### config.mk
export PLATFORM = ihp-sg13g2
export DESIGN_NAME = json_tokenizer
export DESIGN_NICKNAME = d
export VERILOG_FILES = /design/src/rtl/json_pkg.sv /design/src/rtl/json_depth_stack.sv /design/src/rtl/json_tokenizer.sv
export SDC_FILE = /design/constraint.sdc
export NUM_CORES = 1
export LEC_CHECK = 0
export ABC_CLOCK_PERIOD_IN_PS = 6370
export BUFFER_PORTS_ARGS = -buffer_cell sg13g2_buf_4
export CORE_MARGIN = 25
export CORE_UTILIZATION = 45
export DETAILED_ROUTE_END_ITERATION = 12
export PLACE_DENSITY = 0.62
export SLEW_MARGIN = 40
export SYNTH_ARGS = -nofsm -noshare
export SYNTH_HDL_FRONTEND = slang
export SYNTH_SLANG_ARGS = --single-unit
### constraint.sdc
create_clock -name clk -period 6.37 [get_ports clk]
set_input_delay 1.911 -clock clk [delete_from_list [all_inputs] [get_ports clk]]
set_output_delay 1.911 -clock clk [all_outputs]
set_load 0.01 [all_outputs]
### src/rtl/json_pkg.sv
// Shared types, literal ROM and character-class helpers for the streaming JSON lexer.
package json_pkg;

    typedef enum logic [3:0] {
        OBJ_OPEN,
        OBJ_CLOSE,
        ARR_OPEN,
        ARR_CLOSE,
        COLON,
        COMMA,
        STR,
        NUM,
        LIT
    } tok_kind_e;

    typedef enum logic [2:0] {
        NONE          = 3'd0,
        UNEXPECTED    = 3'd1,
        BAD_LITERAL   = 3'd2,
        DEPTH_OVF     = 3'd3,
        NEST_MISMATCH = 3'd4,
        UNBALANCED    = 3'd5,
        CTRL_IN_STR   = 3'd6
    } err_e;

    typedef enum logic [2:0] {
        S_VALUE,
        S_STR,
        S_STR_ESC,
        S_NUM,
        S_LIT,
        S_ERROR
    } state_e;

    typedef enum logic [1:0] {
        LIT_SEL_TRUE,
        LIT_SEL_FALSE,
        LIT_SEL_NULL
    } lit_sel_e;

    // Literal spellings packed with character 0 in the least significant byte.
    localparam logic [39:0] LIT_TRUE_ROM  = 40'h00_65_75_72_74;
    localparam logic [39:0] LIT_FALSE_ROM = 40'h65_73_6C_61_66;
    localparam logic [39:0] LIT_NULL_ROM  = 40'h00_6C_6C_75_6E;
    localparam logic [2:0]  LIT_TRUE_LEN  = 3'd4;
    localparam logic [2:0]  LIT_FALSE_LEN = 3'd5;
    localparam logic [2:0]  LIT_NULL_LEN  = 3'd4;

    function automatic logic is_ws(input logic [7:0] c);
        return (c == 8'h20) || (c == 8'h09) || (c == 8'h0A) || (c == 8'h0D);
    endfunction

    function automatic logic is_digit(input logic [7:0] c);
        return (c >= 8'h30) && (c <= 8'h39);
    endfunction

    function automatic logic is_num_char(input logic [7:0] c);
        return is_digit(c) || (c == 8'h2D) || (c == 8'h2B) || (c == 8'h2E) ||
               (c == 8'h65) || (c == 8'h45);
    endfunction

    function automatic logic [7:0] lit_char(input lit_sel_e sel, input logic [2:0] idx);
        logic [39:0] rom;
        logic [7:0]  c;
        case (sel)
            LIT_SEL_TRUE:  rom = LIT_TRUE_ROM;
            LIT_SEL_FALSE: rom = LIT_FALSE_ROM;
            default:       rom = LIT_NULL_ROM;
        endcase
        case (idx)
            3'd0:    c = rom[7:0];
            3'd1:    c = rom[15:8];
            3'd2:    c = rom[23:16];
            3'd3:    c = rom[31:24];
            default: c = rom[39:32];
        endcase
        return c;
    endfunction

    function automatic logic [2:0] lit_len(input lit_sel_e sel);
        case (sel)
            LIT_SEL_TRUE:  return LIT_TRUE_LEN;
            LIT_SEL_FALSE: return LIT_FALSE_LEN;
            default:       return LIT_NULL_LEN;
        endcase
    endfunction

endpackage

### src/rtl/json_depth_stack.sv
// Bracket-type stack: one bit per nesting level (1 = object), with an occupancy counter.
module json_depth_stack #(
    parameter int MAX_DEPTH = 16,
    localparam int DEPTH_W = $clog2(MAX_DEPTH + 1)
) (
    input  logic               clk,
    input  logic               rst,
    input  logic               clear,
    input  logic               push,
    input  logic               pop,
    input  logic               push_is_obj,
    output logic [DEPTH_W-1:0] depth,
    output logic               top_is_obj,
    output logic               full,
    output logic               empty
);

    localparam int IDX_W = (MAX_DEPTH > 1) ? $clog2(MAX_DEPTH) : 1;

    logic [MAX_DEPTH-1:0] types;
    logic [DEPTH_W-1:0]   top_pos;

    assign top_pos    = depth - 1'b1;
    assign full       = (depth == DEPTH_W'(MAX_DEPTH));
    assign empty      = (depth == '0);
    assign top_is_obj = !empty && types[top_pos[IDX_W-1:0]];

    always_ff @(posedge clk or posedge rst) begin
        if (rst) begin
            depth <= '0;
            types <= '0;
        end else if (clear) begin
            depth <= '0;
            types <= '0;
        end else if (push && !full) begin
            types[depth[IDX_W-1:0]] <= push_is_obj;
            depth <= depth + 1'b1;
        end else if (pop && !empty) begin
            depth <= depth - 1'b1;
        end
    end

endmodule

### src/rtl/json_tokenizer.sv
// Streaming JSON lexer: classifies one byte per cycle, drops insignificant whitespace,
// tracks nesting depth and latches the first lexical or nesting error.
module json_tokenizer
    import json_pkg::*;
#(
    parameter int MAX_DEPTH = 16,
    localparam int DEPTH_W = $clog2(MAX_DEPTH + 1)
) (
    input  logic               clk,
    input  logic               rst,
    input  logic               clear,
    input  logic               in_valid,
    output logic               in_ready,
    input  logic [7:0]         in_data,
    input  logic               in_last,
    output logic               tok_valid,
    input  logic               tok_ready,
    output tok_kind_e          tok_kind,
    output logic [7:0]         tok_char,
    output logic               tok_first,
    output logic               tok_last,
    output logic [DEPTH_W-1:0] tok_depth,
    output logic               tok_eod,
    output logic               err,
    output err_e               err_code
);

    state_e             state_q, state_d;
    logic [7:0]         pend_char_q, pend_char_d;
    logic               pend_first_q, pend_first_d;
    logic               pend_final_q, pend_final_d;
    lit_sel_e           lit_sel_q, lit_sel_d;
    logic [2:0]         lit_idx_q, lit_idx_d;

    logic               emit;
    tok_kind_e          e_kind;
    logic [7:0]         e_char;
    logic               e_first, e_last, e_eod;
    logic [DEPTH_W-1:0] e_depth;
    logic [DEPTH_W-1:0] depth_after;
    logic               err_set, byte_err;
    err_e               err_val;

    logic               push, pop, push_is_obj;
    logic [DEPTH_W-1:0] depth;
    logic               top_is_obj, full, empty;

    logic               out_free, flush, drain, accept;

    json_depth_stack #(.MAX_DEPTH(MAX_DEPTH)) u_stack (
        .clk         (clk),
        .rst         (rst),
        .clear       (clear),
        .push        (push),
        .pop         (pop),
        .push_is_obj (push_is_obj),
        .depth       (depth),
        .top_is_obj  (top_is_obj),
        .full        (full),
        .empty       (empty)
    );

    // A held number byte is released either by a terminating byte (flush) or by in_last (drain).
    assign out_free = !tok_valid || tok_ready;
    assign drain    = (state_q == S_NUM) && pend_final_q;
    assign flush    = (state_q == S_NUM) && !pend_final_q && in_valid && !is_num_char(in_data);
    assign in_ready = !rst && (err || (out_free && !flush && !drain));
    assign accept   = in_valid && in_ready && !err;

    always_comb begin
        emit         = 1'b0;
        e_kind       = STR;
        e_char       = in_data;
        e_first      = 1'b0;
        e_last       = 1'b0;
        e_depth      = depth;
        e_eod        = 1'b0;
        state_d      = state_q;
        pend_char_d  = pend_char_q;
        pend_first_d = pend_first_q;
        pend_final_d = pend_final_q;
        lit_sel_d    = lit_sel_q;
        lit_idx_d    = lit_idx_q;
        push         = 1'b0;
        pop          = 1'b0;
        push_is_obj  = 1'b0;
        err_set      = 1'b0;
        byte_err     = 1'b0;
        err_val      = NONE;
        depth_after  = depth;

        if (out_free && (drain || flush)) begin
            emit         = 1'b1;
            e_kind       = NUM;
            e_char       = pend_char_q;
            e_first      = pend_first_q;
            e_last       = 1'b1;
            e_eod        = pend_final_q;
            pend_final_d = 1'b0;
            state_d      = S_VALUE;
            if (pend_final_q && (depth != '0)) begin
                err_set = 1'b1;
                err_val = UNBALANCED;
            end
        end else if (accept) begin
            case (state_q)
                S_VALUE: begin
                    case (in_data)
                        8'h7B, 8'h5B: begin
                            if (full) begin
                                byte_err = 1'b1;
                                err_set  = 1'b1;
                                err_val  = DEPTH_OVF;
                            end else begin
                                emit        = 1'b1;
                                e_kind      = (in_data == 8'h7B) ? OBJ_OPEN : ARR_OPEN;
                                e_first     = 1'b1;
                                e_last      = 1'b1;
                                e_depth     = depth + 1'b1;
                                push        = 1'b1;
                                push_is_obj = (in_data == 8'h7B);
                            end
                        end
                        8'h7D, 8'h5D: begin
                            if (empty || (top_is_obj != (in_data == 8'h7D))) begin
                                byte_err = 1'b1;
                                err_set  = 1'b1;
                                err_val  = NEST_MISMATCH;
                            end else begin
                                emit    = 1'b1;
                                e_kind  = (in_data == 8'h7D) ? OBJ_CLOSE : ARR_CLOSE;
                                e_first = 1'b1;
                                e_last  = 1'b1;
                                pop     = 1'b1;
                            end
                        end
                        8'h3A, 8'h2C: begin
                            emit    = 1'b1;
                            e_kind  = (in_data == 8'h3A) ? COLON : COMMA;
                            e_first = 1'b1;
                            e_last  = 1'b1;
                        end
                        8'h22: begin
                            emit    = 1'b1;
                            e_kind  = STR;
                            e_first = 1'b1;
                            state_d = S_STR;
                        end
                        8'h74, 8'h66, 8'h6E: begin
                            emit      = 1'b1;
                            e_kind    = LIT;
                            e_first   = 1'b1;
                            lit_sel_d = (in_data == 8'h74) ? LIT_SEL_TRUE :
                                        (in_data == 8'h66) ? LIT_SEL_FALSE : LIT_SEL_NULL;
                            lit_idx_d = 3'd1;
                            state_d   = S_LIT;
                        end
                        default: begin
                            if (is_ws(in_data)) begin
                            end else if ((in_data == 8'h2D) || is_digit(in_data)) begin
                                pend_char_d  = in_data;
                                pend_first_d = 1'b1;
                                pend_final_d = in_last;
                                state_d      = S_NUM;
                            end else begin
                                byte_err = 1'b1;
                                err_set  = 1'b1;
                                err_val  = UNEXPECTED;
                            end
                        end
                    endcase
                end
                S_STR: begin
                    if (in_data < 8'h20) begin
                        byte_err = 1'b1;
                        err_set  = 1'b1;
                        err_val  = CTRL_IN_STR;
                    end else begin
                        emit   = 1'b1;
                        e_kind = STR;
                        if (in_data == 8'h5C) begin
                            state_d = S_STR_ESC;
                        end else if (in_data == 8'h22) begin
                            e_last  = 1'b1;
                            state_d = S_VALUE;
                        end
                    end
                end
                S_STR_ESC: begin
                    emit    = 1'b1;
                    e_kind  = STR;
                    state_d = S_STR;
                end
                S_NUM: begin
                    // Only number bytes are accepted here; the previous one is now known not to be last.
                    emit         = 1'b1;
                    e_kind       = NUM;
                    e_char       = pend_char_q;
                    e_first      = pend_first_q;
                    pend_char_d  = in_data;
                    pend_first_d = 1'b0;
                    pend_final_d = in_last;
                end
                S_LIT: begin
                    if (in_data != lit_char(lit_sel_q, lit_idx_q)) begin
                        byte_err = 1'b1;
                        err_set  = 1'b1;
                        err_val  = BAD_LITERAL;
                    end else begin
                        emit   = 1'b1;
                        e_kind = LIT;
                        if (lit_idx_q == (lit_len(lit_sel_q) - 3'd1)) begin
                            e_last  = 1'b1;
                            state_d = S_VALUE;
                        end else begin
                            lit_idx_d = lit_idx_q + 3'd1;
                        end
                    end
                end
                default: begin
                end
            endcase

            if (push) begin
                depth_after = depth + 1'b1;
            end else if (pop) begin
                depth_after = depth - 1'b1;
            end

            // A number ending the document reports eod when its held byte drains.
            if (in_last && !byte_err && (state_d != S_NUM)) begin
                e_eod = emit;
                if ((state_d != S_VALUE) || (depth_after != '0)) begin
                    err_set = 1'b1;
                    err_val = UNBALANCED;
                end
            end
        end

        if (err_set) begin
            state_d = S_ERROR;
        end
    end

    always_ff @(posedge clk or posedge rst) begin
        if (rst) begin
            state_q      <= S_VALUE;
            pend_char_q  <= '0;
            pend_first_q <= 1'b0;
            pend_final_q <= 1'b0;
            lit_sel_q    <= LIT_SEL_TRUE;
            lit_idx_q    <= '0;
            tok_valid    <= 1'b0;
            tok_kind     <= OBJ_OPEN;
            tok_char     <= '0;
            tok_first    <= 1'b0;
            tok_last     <= 1'b0;
            tok_depth    <= '0;
            tok_eod      <= 1'b0;
            err          <= 1'b0;
            err_code     <= NONE;
        end else if (clear) begin
            state_q      <= S_VALUE;
            pend_char_q  <= '0;
            pend_first_q <= 1'b0;
            pend_final_q <= 1'b0;
            lit_sel_q    <= LIT_SEL_TRUE;
            lit_idx_q    <= '0;
            tok_valid    <= 1'b0;
            tok_kind     <= OBJ_OPEN;
            tok_char     <= '0;
            tok_first    <= 1'b0;
            tok_last     <= 1'b0;
            tok_depth    <= '0;
            tok_eod      <= 1'b0;
            err          <= 1'b0;
            err_code     <= NONE;
        end else begin
            state_q      <= state_d;
            pend_char_q  <= pend_char_d;
            pend_first_q <= pend_first_d;
            pend_final_q <= pend_final_d;
            lit_sel_q    <= lit_sel_d;
            lit_idx_q    <= lit_idx_d;
            if (emit) begin
                tok_valid <= 1'b1;
                tok_kind  <= e_kind;
                tok_char  <= e_char;
                tok_first <= e_first;
                tok_last  <= e_last;
                tok_depth <= e_depth;
                tok_eod   <= e_eod;
            end else if (tok_ready) begin
                tok_valid <= 1'b0;
            end
            if (err_set) begin
                err      <= 1'b1;
                err_code <= err_val;
            end
        end
    end

endmodule
======== Word-level counts from Yosys, hierarchy flattened ========
Cells that the tools add are included.
storage, ports and cells
  register bits after elaboration ......... 64
operators by class
  equal/unequal tests ..................... 43
  reduce and logical (&&, ||, !) cells .... 73
  multiplexer cells ....................... 179
  add/subtract/negate cells ............... 4
  magnitude comparators ................... 6
operators with widths
  cell                                                                    number
  8-bit 2-to-1 mux                                                        14
  3-bit 2-to-1 mux                                                        34
  8-bit by 7-bit equality test with 1-bit output (second input constant)  10
  39-bit one-hot mux with 2 select lines                                  1
  1-bit 2-to-1 mux                                                        77
  5-bit 2-to-1 mux                                                        14
  8-bit by 6-bit equality test with 1-bit output (second input constant)  7
  16-bit 2-to-1 mux                                                       2
  8-bit one-hot mux with 4 select lines                                   1
  3-bit one-hot mux with 3 select lines                                   3
  8-bit by 4-bit equality test with 1-bit output (second input constant)  3
  2-bit 2-to-1 mux                                                        11
  4-bit 2-to-1 mux                                                        5
  1-bit logical AND                                                       18
  3-bit != test (second input constant)                                   6
  3-bit nonzero test                                                      6
  16-bit bitwise mux                                                      1
  4-bit one-hot mux with 4 select lines                                   1
  8-bit one-hot mux with 2 select lines                                   1
  1-bit one-hot mux with 3 select lines                                   5
  1-bit logical OR                                                        13
  3-bit by 2-bit equality test with 1-bit output (second input constant)  4
  4-bit != test (second input constant)                                   3
  3-bit one-hot mux with 4 select lines                                   1
  other kinds (38)                                                        64

======== Depth between registers and ports, before layout ========
Gate-level depths: netlist of the first run.
  depth in word-level cells ............... 38
  gate-level depth with buffers ........... 15
  mapped depth without buffers ............ 9

======== Modules after synthesis ========
A second synthesis of the first run with hierarchy kept.
second synthesis, totals
  cells, all modules ...................... 622
  area total of the unflattened synthesis .. 8768.8 sq um
modules (own cells, without submodules)
  module            seq. area each (sq um)  area an instance (sq um)  cells each  times used
  json_tokenizer    2106.5                  6319.4                    469         1
  json_depth_stack  1028.8                  2449.4                    153         1

======== Least setup slack after synthesis of the first run ========
OpenSTA, ideal clock, no wires.
  path type ............................... input-to-output
  start point ............................. input in_data[2]
  end point ............................... output in_ready
  setup slack ............................. 1.785 ns
  required time ........................... 4.459 ns
  stages .................................. 8
  arrival time ............................ 2.674 ns
  path through ............................ buf_2 nor2b_1 buf_2 nand4_1 nand2_1 a221oi_1 buf_1 a21oi_1
between the ends
  longest elaborated chain between the ends .. 14
  elaborated cells between the ends (all ways) .. 20
ends and longest elaborated chain
  item                                                                                                              line                  source
  start: declaration                                                                                                json_tokenizer.sv:14  input logic [7:0] in_data,
  8-bit by 6-bit >= comparator with 1-bit output or 8-bit by 6-bit <= comparator with 1-bit output (tied branches)  json_pkg.sv:54        return (c >= 8'h30) && (c <= 8'h39);
  1-bit logical AND                                                                                                 json_pkg.sv:54
  1-bit logical OR (4 in series)                                                                                    json_pkg.sv:58        return is_digit(c) || (c == 8'h2D) || (c == 8'h2B) || (c == 8'h2E) ||
  1-bit logical OR *                                                                                                json_pkg.sv:59        (c == 8'h65) || (c == 8'h45);
  1-bit zero test *                                                                                                 json_tokenizer.sv:66  assign flush = (state_q == S_NUM) && !pend_final_q && in_valid && !is_num_char(in_data);
  1-bit logical AND *                                                                                               json_tokenizer.sv:66
  1-bit zero test *                                                                                                 json_tokenizer.sv:67  assign in_ready = !rst && (err || (out_free && !flush && !drain));
  1-bit logical AND * (2 in series)                                                                                 json_tokenizer.sv:67
  1-bit logical OR *                                                                                                json_tokenizer.sv:67
  1-bit logical AND *                                                                                               json_tokenizer.sv:67
  end: declaration                                                                                                  json_tokenizer.sv:13  output logic in_ready,
Mark *: on every way between the ends. The rest lies on a longest branch, timed or not.

======== Worst setup path after layout of the first run ========
Same ends and word-level chain as after synthesis.

==> results of run 1 <==
## synth_stat cells, types with 4 or more instances
library cell / count
buf_8: 4
nand4_1: 10
nand2b_1: 26
nor3_1: 16
a22oi_1: 5
nand2_1: 67
and4_1: 6
xnor2_1: 7
nand3b_1: 11
mux2_1: 23
buf_2: 23
nor4_1: 7
o21ai_1: 52
nand3_1: 32
a21oi_1: 48
nor2b_1: 21
a21o_1: 23
nor2_1: 43
buf_4: 4
dfrbpq_1: 64
xor2_1: 7
and2_1: 24
and3_1: 5
inv_1: 22
a221oi_1: 15
buf_1: 27
or2_1: 4
## flip-flops by register name, indices dropped and copies added (netlist names)
signal	flops
err	1
err_code	3
lit_idx_q	3
lit_sel_q	2
pend_char_q	8
pend_final_q	1
pend_first_q	1
state_q	3
tok_char	8
tok_depth	5
tok_eod	1
tok_first	1
tok_kind	4
tok_last	1
tok_valid	1
u_stack.depth	5
u_stack.types	16
## metal layers
layer	global-route usage (%)	up-vias	share of wire (%)
Metal3	11.73	125	49
Metal1	-	2278	-
Metal4	0.07423	4	2.9
Metal5	0	-	0.089
Metal2	15.49	2077	48
## through the flow
stage | utilization (%) | hold slack [ps] | setup slack, ps | instances | power (mW)
after detailed placement | 47.85 | 270.6 | 1376 | 650 | 0.6575
after CTS | 49.93 | 279.8 | 1367 | 667 | 0.9611
after global placement | 47.85 | 268.0 | 1429 | 650 | 0.6567
final | 49.93 | 278.2 | 1347 | 667 | 0.9553
after floorplan | - | 254.8 | 1785 | 617 | 0.6323
after global routing | 49.93 | 295.9 | 1222 | 667 | 0.9888
## power groups by stage
| stage | clock network, mW | registers [mW] | logic (mW) |
|---|---|---|---|
| 3_3_place_gp | 0 | 0.571 | 0.0858 |
| 6_report | 0.302 | 0.566 | 0.0876 |
| 4_1_cts | 0.309 | 0.566 | 0.0868 |
| 5_1_grt | 0.326 | 0.566 | 0.0968 |
| 3_5_place_dp | 0 | 0.571 | 0.0863 |
| 2_1_floorplan | 0 | 0.571 | 0.0617 |
## area by class of cell
class	instances	area [um2]	share of cell area (%)
clock buffer	17	391.9	4.172
inverter	23	127.0	1.352
multi-input combinational	470	4781	50.90
sequential	64	3135	33.38
timing repair buffer	93	958.0	10.20
## critical path: cells and delay by family
family	cells	cell delay (ps)
AND/OR/NAND/NOR	3	550
AO/OA/AOI/OAI	2	330
buffers and inverters	3	320
## cell families (layout without fill, tap and decap cells)
logic type,count (synthesis),after routing,synth area share [%]
AOI/OAI and AO/OA,144,144,17.10
xor gates and xnor gates,14,14,2.338
buffers and inverters,83,133,8.915
DFF,64,64,36.08
muxes,26,26,5.908
and+or+nand+nor,286,286,29.67
## worst min path at each step
stage                               from              to  slack [ps]  cells past startpoint
after global routing      pend_char_q[7]  pend_char_q[7]         300                      1
after detailed placement  pend_char_q[7]  pend_char_q[7]         270                      1
final                     pend_char_q[7]  pend_char_q[7]         280                      1
after floorplan           pend_char_q[7]  pend_char_q[7]         250                      1
after CTS                 pend_char_q[7]  pend_char_q[7]         280                      1
after global placement    pend_char_q[7]  pend_char_q[7]         270                      1
==> qor.yml, run 1 <==
drive_gt1_share_pct: 10.34
clockRootBuffer: "buf_4"
grt_max_degree: 17
switching_share_pct: 18.20
maxSlewViolCount: 0
gr-usage-all-layers_pct: 6.731
ys_seq_area_share_pct: 36.08
wl_mm: 17.89
syn2layout_area_growth_pct: 8.079
path_cells: "buf_4 -> buf_1 -> nor2b_1 -> nand4_1 -> nand2_1 -> a221oi_1 -> a21oi_1 -> buf_4"
wl_metal4_um: 523
num_rows: 36
antenna_left: 0
r2r-start: "u_stack.depth[1]"
placed_area_um2: 9001
num_vias: 4484
critPathMaxFanout: 8
dieArea_um2: 35710
ir_drop_mv: 2.821
die_w_um: 189.0
maxSlewHeadroom_pct: 82.56
metal2Wirelength_mm: 8.538
grt_pass1_vias: 4486
powerDensity_nw_per_um2: 101.7
startpoint: "in_data[2]"
grt_pass1_wl_mm: 28.28
max_cap_viol_count: 0
antenna_found_initial: 0
fin_nets: 683
clock_skew_ps: 3.366
core-area_um2: 18810
critical_path_class: "input port to output pin"
intPower_mw: 0.7808
status: "finished, violations left"
max_freq_mhz: 199.1
final_common_cell: "nand2_1"
cp_slowest_cell: "nor2b_1"
arrival_ps: 3110
rrSetupSlack_ps: 4020
combinationalPowerShare_pct: 9.2
leakage_nw: 633.9
hpwl_mm: 14.18
yosysTopAreaCellShare_pct: 36.08
synthCells: 617
yosysWarnings: 1
syn_nets: 631
fin_crit_sh_pct: 78.86
clkPwrFrac_pct: 31.6
ios: 40
synth-seq-cells: 64
ys_types: 41
end_kind: "output pin"
clkSinkCount: 64
fin_area_um2: 9393
portBuffers: 39
drtPass1Iterations: 4
globalplace.congestion: 0.5120
hold_path_class: "register to register"
antenna-diode-count: 0
wire_per_inst_um: 26.82
fillCellCount: 1119
period_needed_ps: 5023
seqPwrFrac_pct: 59.2
cts_setup_buffers: 0
dr_wl_metal3_mm: 8.812
n_tap_cell: 0
die_h_um: 189.0
hold_buffers: 0
start_kind: "input port"
syn_area_um2: 8691
start_util_pct: 46.20
cp_common_cell: "buf_4"
drt_iter0_markers: 245
hold_violations: 0
drv_fanout: 1
setup_viol: 0
rr_worst_depth: 11
violations: "fanout limit"
worst_slew_pin_slew_ps: 437.4
fin_setup_tns_ps: 0
cts_inserted_buffers: 17
yosys.area.top_type: "dfrbpq_1"
viasPerCell: 6.723
drc: 0
ys_top_cells_by_area: "dfrbpq_1, nand2_1, o21ai_1"
cts_tree: "done"
rsz0062_at_grt: "no"
clk_pin_slew_ps: 30
cts-resized-gates: 0
synth_ff_type: "dfrbpq_1"
avgSynthCellArea_um2: 14.09
p_sw_mw: 0.1739
insertion_delay_ps: 330
cp.required_ps: 4460
clock_path_buffers: 2
globalRoute.totalOverflow: 0
cts_max_level: 4
layout_common_cells: "nand2_1, dfrbpq_1, buf_1"
worstSetupEndpoint: "in_ready"
max_stage_delay_ps: 280
r2r_end: "tok_char[4]"
Power figures use the tool's default switching activity.
==> run 2: changes to the inputs <==
--- a/config.mk
+++ b/config.mk
@@ -5,7 +5,7 @@
 export SDC_FILE = /design/constraint.sdc
 export NUM_CORES = 1
 export LEC_CHECK = 0
-export ABC_CLOCK_PERIOD_IN_PS = 6370
+export ABC_CLOCK_PERIOD_IN_PS = 5200
 export BUFFER_PORTS_ARGS = -buffer_cell sg13g2_buf_4
 export CORE_MARGIN = 25
 export CORE_UTILIZATION = 45
==> constraint.sdc (replaced) <==
create_clock -name clk -period 5.2 [get_ports clk]
set_input_delay 1.56 -clock clk [delete_from_list [all_inputs] [get_ports clk]]
set_output_delay 1.56 -clock clk [all_outputs]
set_load 0.01 [all_outputs]
==> run 2 against run 1 <==
- the flow still finishes with violations (fanout limit)
- clock-buffer cell count unchanged
- sequential share of layout area increased by 0.052 points
- setup slack got worse by 440 ps
- flip-flop and latch count unchanged
- wire length increased by 2.1%
- hold slack got worse by 1.5 ps
==> qor.yml, run 2 (same netlist as run 1, synthesis figures left out) <==
hold_path_class: "register to register"
leakage_nw: 629.7  # -0.66%
metal2Wirelength_mm: 8.553  # +0.18%
max_cap_viol_count: 0  # unchanged
grt_pass1_vias: 4705  # +4.9%
violations: "fanout limit"
drtPass1Iterations: 4  # unchanged
setup_viol: 0  # unchanged
period_needed_ps: 4292
drc: 0  # unchanged
top_layer_used: "Metal5"
critical_path_class: "input port to output pin"
clock_path_buffers: 2  # unchanged
wl_metal4_um: 689  # +32%
end_kind: "output pin"
fin_crit_sh_pct: 82.54
final_common_cell: "nand2_1"
maxSlewHeadroom_pct: 80.87  # -1.7 points
place_inst: 648  # -0.31%
wl_mm: 18.27  # +2.1%
hold_depth: 1  # unchanged
cts_tree: "done"
critPathMaxFanout: 8  # unchanged
rsz0062_at_grt: "no"
antenna_found_initial: 0  # unchanged
num_rows: 36  # unchanged
die_w_um: 189.0  # unchanged
drt_iter0_markers: 270  # +10%
r2r-start: "u_stack.depth[0]"
portBuffers: 39  # unchanged
max_stage_delay_ps: 340  # +60 ps
clockRootBuffer: "buf_4"
hold_start: "pend_char_q[7]"
core-area_um2: 18810  # unchanged
clock_skew_ps: 9.932  # +6.566 ps
path_cells: "buf_4 -> buf_1 -> nor2b_1 -> nand4_1 -> nand2_1 -> a221oi_1 -> a21oi_1 -> buf_4"
hpwl_mm: 14.30  # +0.86%
start_util_pct: 46.20  # unchanged
top_register: "u_stack.types"
layout_common_cells: "nand2_1, dfrbpq_1, o21ai_1, buf_1, a21oi_1"
syn2layout_area_growth_pct: 7.912
hold_violations: 0  # unchanged
clk_pin_slew_ps: 30  # about the same
clkSinkCount: 64  # unchanged
wire_per_inst_um: 27.47  # +2.4%
cts_max_level: 4  # unchanged
cp_common_cell: "buf_4"
drive_gt1_share_pct: 10.38  # +0.031 points
ios: 40  # unchanged
cp_slowest_cell: "a221oi_1"
hold_buffers: 0  # unchanged
r2r_end: "tok_char[4]"
drv_fanout: 1  # unchanged
fillCellCount: 1149  # +2.7%
cp.required_ps: 3640  # -820 ps
dr_wl_metal3_mm: 8.854  # +0.48%
min_to: "pend_char_q[7]"
antenna-diode-count: 0  # unchanged
cts-resized-gates: 0  # unchanged
num_vias: 4525  # +0.91%
n_tap_cell: 0  # unchanged
top_regs: "u_stack.types x16, pend_char_q x8, tok_char x8"
viasPerCell: 6.805  # +1.2%
fin_nets: 681  # -0.29%
start_kind: "input port"
cts_setup_buffers: 0  # unchanged
antenna_left: 0  # unchanged
fin_setup_tns_ps: 0  # unchanged
die_h_um: 189.0  # unchanged
startpoint: "in_data[1]"
rrSetupSlack_ps: 2820  # -1200 ps
cts_inserted_buffers: 17  # unchanged
instances_no_fill: 665  # -0.30%
worst_slew_pin_slew_ps: 479.6  # +42.19 ps
insertion_delay_ps: 340  # about the same
largest_reg_flops: 16  # unchanged
powerDensity_nw_per_um2: 125.0  # +23%
rr_worst_depth: 11  # unchanged
gr-usage-all-layers_pct: 6.932  # +0.20 points
max_freq_mhz: 233.0
dieArea_um2: 35710  # unchanged
arrival_ps: 2730  # -380 ps
globalRoute.totalOverflow: 0  # unchanged
grt_max_degree: 17  # unchanged
globalplace.congestion: 0.5112  # -0.16%
ir_drop_mv: 2.591  # -8.2%
maxSlewViolCount: 0  # unchanged
grt_pass1_wl_mm: 29.35  # +3.8%
status: "finished, violations left"
-- run 2: layout make-up --
class                           instances  area (um2)  share of cell area, %
Multi-Input combinational cell        470        4781                  50.98
Sequential cell                        64        3135                  33.43
Clock buffer                           17       391.9                  4.179
Inverter                               23       127.0                  1.354
Timing Repair Buffer                   91       943.5                  10.06
-- run 2: worst max path at each step --
stage	endpoint	slack (ps)	cells after the start
after CTS	in_ready	920	8
after detailed placement	in_ready	930	8
final	in_ready	910	8
after floorplan	u_stack.types[8]	1310	10
after global routing	in_ready	770	8
after global placement	in_ready	970	8
-- run 2: power breakdown --
group / internal (mW) / switching (mW)
clock network: 0.232 / 0.140
logic: 0.0393 / 0.0682
registers: 0.686 / 0.00715
total: 0.957 / 0.215
-- run 2: critical path, delay by kind of cell --
| family | cells | cell delay, ps |
|---|---|---|
| compound gates | 2 | 490 |
| buf+inv | 3 | 350 |
| simple gates | 3 | 340 |
-- run 2: per-layer routing --
layer	track usage, %	up-vias
Metal1	-	2269
Metal3	12.04	126
Metal5	0.1854	-
Metal2	15.81	2119
Metal4	0.03711	11
-- run 2: through the flow --
stage | setup slack (ps) | hold slack [ps] | utilization, % | instance area, um2 | total power [mW]
final | 908.1 | 276.7 | 49.86 | 9379 | 1.173
after global routing | 774.4 | 289.9 | 49.86 | 9379 | 1.214
after CTS | 920.2 | 280.4 | 49.86 | 9379 | 1.180
after detailed placement | 930.3 | 271.5 | 47.77 | 8987 | 0.8056
after global placement | 969.6 | 268.2 | 47.77 | 8987 | 0.8038
after floorplan | 1307 | 254.8 | - | 8691 | 0.7745
==> run 3: changes to the inputs <==
--- a/config.mk
+++ b/config.mk
@@ -5,7 +5,7 @@
 export SDC_FILE = /design/constraint.sdc
 export NUM_CORES = 1
 export LEC_CHECK = 0
-export ABC_CLOCK_PERIOD_IN_PS = 5200
+export ABC_CLOCK_PERIOD_IN_PS = 4090
 export BUFFER_PORTS_ARGS = -buffer_cell sg13g2_buf_4
 export CORE_MARGIN = 25
 export CORE_UTILIZATION = 45
==> constraint.sdc (replaced) <==
create_clock -name clk -period 4.09 [get_ports clk]
set_input_delay 1.227 -clock clk [delete_from_list [all_inputs] [get_ports clk]]
set_output_delay 1.227 -clock clk [all_outputs]
set_load 0.01 [all_outputs]
==> run 3 against run 2 <==
- critical path depth unchanged
- non-clock buffer count unchanged
- hold slack improved by 6.3 ps
- sequential share of layout area unchanged
- sequential power rose by 27%
- critical path type unchanged
- clock skew is 5.0 ps higher
- the run still ends with fanout limit unresolved
- setup slack worse by 410 ps
- largest cell class unchanged
- core utilization unchanged
- wire length fell by 1.0%
- flip-flop and latch count unchanged
- register-to-register slack got worse by 1400 ps
==> qor.yml, run 3 (same netlist as run 1, synthesis figures left out) <==
cts-resized-gates: 0  # unchanged
max_cap_viol_count: 0  # unchanged
grt_pass1_wl_mm: 29.17  # -0.64%
layout_common_cells: "nand2_1, dfrbpq_1, o21ai_1, buf_1, a21oi_1"
end_kind: "output pin"
final_core_util_pct: 49.86  # unchanged
num_vias: 4464  # -1.3%
rsz0062_at_grt: "no"
path_delay_family: "compound AO/OA/AOI/OAI gates"
antenna_left: 0  # unchanged
die_w_um: 189.0  # unchanged
dr_wl_metal3_mm: 8.849  # about the same
fillCellCount: 1152  # +0.26%
regArea_um2: 3135  # unchanged
path_cells: "buf_4 -> buf_1 -> nor2_1 -> nand4_1 -> nand2_1 -> a221oi_1 -> a21oi_1 -> buf_4"
fin_setup_tns_ps: 0  # unchanged
n_tap_cell: 0  # unchanged
crit_buf_inv: 3  # unchanged
drv_fanout: 1  # unchanged
fin_crit_sh_pct: 87.93
hpwl_mm: 14.19  # -0.77%
cts_max_level: 4  # unchanged
max_stage_delay_ps: 360  # +20 ps
ios: 40  # unchanged
ir_drop_mv: 2.682  # +3.5%
start_kind: "input port"
critical_path_class: "input port to output pin"
cp_common_cell: "buf_4"
viasPerCell: 6.713  # -1.3%
clock_skew_ps: 14.90  # +4.963 ps
wl_mm: 18.09  # -1.0%
clockRootBuffer: "buf_4"
clkSinkCount: 64  # unchanged
start_util_pct: 46.20  # unchanged
powerDensity_nw_per_um2: 159.0  # +27%
hold_violations: 0  # unchanged
gr-usage-all-layers_pct: 6.940  # +0.0081 points
fin_area_um2: 9379  # unchanged
wire_per_inst_um: 27.20  # -1.0%
top_register: "u_stack.types"
period_needed_ps: 3596
arrival_ps: 2370  # -360 ps
antenna-diode-count: 0  # unchanged
core-area_um2: 18810  # unchanged
clk_pin_slew_ps: 30  # about the same
top_regs: "u_stack.types x16, pend_char_q x8, tok_char x8"
grt_pass1_vias: 4534  # -3.6%
setup_viol: 0  # unchanged
grt_max_degree: 17  # unchanged
drc: 0  # unchanged
globalplace.congestion: 0.5128  # +0.31%
multi_input_area_um2: 4781  # unchanged
cts_inserted_buffers: 17  # unchanged
worst_slew_pin_slew_ps: 434.0  # -45.62 ps
drt_iter0_markers: 257  # -4.8%
metal2Wirelength_mm: 8.741  # +2.2%
die_h_um: 189.0  # unchanged
maxSlewHeadroom_pct: 82.69  # +1.8 points
hold_buffers: 0  # unchanged
drive_gt1_share_pct: 10.38  # unchanged
maxSlewViolCount: 0  # unchanged
leakage_nw: 626.2  # -0.57%
antenna_found_initial: 0  # unchanged
clock_path_buffers: 2  # unchanged
final_common_cell: "nand2_1"
critPathMaxFanout: 8  # unchanged
placed_area_um2: 8987  # unchanged
violations: "fanout limit"
max_freq_mhz: 278.1
dieArea_um2: 35710  # unchanged
globalRoute.totalOverflow: 0  # unchanged
status: "finished, violations left"
drtPass1Iterations: 4  # unchanged
syn2layout_area_growth_pct: 7.912  # unchanged
cts_tree: "done"
cts_setup_buffers: 0  # unchanged
fin_nets: 681  # unchanged
wl_metal4_um: 494  # -28%
cp.required_ps: 2860  # -780 ps
hold_path_class: "register to register"
num_rows: 36  # unchanged
portBuffers: 39  # unchanged
insertion_delay_ps: 340  # about the same
largest_reg_flops: 16  # unchanged
cp_slowest_cell: "a221oi_1"
==> run 3: cell counts in the layout (fill, tap and decap cells not counted) <==
Identical to the previous run, type by type.
==> run 3: layout make-up <==
| type | count | area share [%] |
|---|---|---|
| clock buffers | 17 | 4.179 |
| inverters | 23 | 1.354 |
| repair buffers | 91 | 10.06 |
| multi-input cells | 470 | 50.98 |
| flip-flops and latches | 64 | 33.43 |
==> run 3: path summary, 6_finish.rpt <==
kind	end	start	cells past startpoint	slack, ps
setup / recovery	in_ready	in_data[4]	8	490
hold / removal	pend_char_q[6]	pend_char_q[6]	2	280
setup reg to reg	tok_char[4]	u_stack.depth[0]	12	1440
hold reg to reg	pend_char_q[6]	pend_char_q[6]	2	280
max in group asynchronous	pend_char_q[4]	rst	5	2160
min in group asynchronous	u_stack.depth[2]	rst	3	1340
==> run 3: worst register-to-register path, stage by stage (launching register included) <==
cell,delay [ps]
dfrbpq_1,230
buf_1,200
buf_1,240
mux2_1,210
a221oi_1,130
nor2_1,60
a221oi_1,310
mux2_2,210
nand2_2,110
o21ai_1,390
buf_1,260
a21oi_1,80
a21o_1,110
==> run 3: through the flow <==
stage               setup WS [ps]  power [mW]  hold slack, ps  std cells
finish                      493.8       1.492           282.9        665
global route                364.3       1.543           300.2        665
global placement            569.4       1.022           269.2        648
CTS                         535.9       1.501           285.1        665
detailed placement          543.1       1.025           276.2        648
floorplan                   530.3      0.9847           254.8        617
==> run 3: report_power, final <==
| group | switching, mW | internal, mW | total (mW) |
|---|---|---|---|
| clock | 0.179 | 0.294 | 0.474 |
| sequential | 0.00919 | 0.872 | 0.881 |
| combinational | 0.0860 | 0.0501 | 0.136 |
| total | 0.274 | 1.22 | 1.49 |
==> run 3: routing by layer <==
metal	global-route usage [%]	share of wire (%)	up-vias
Metal1	-	-	2276
Metal2	16.23	48	2079
Metal3	11.91	49	109
Metal4	0.06186	2.7	0
Metal5	0	0	-
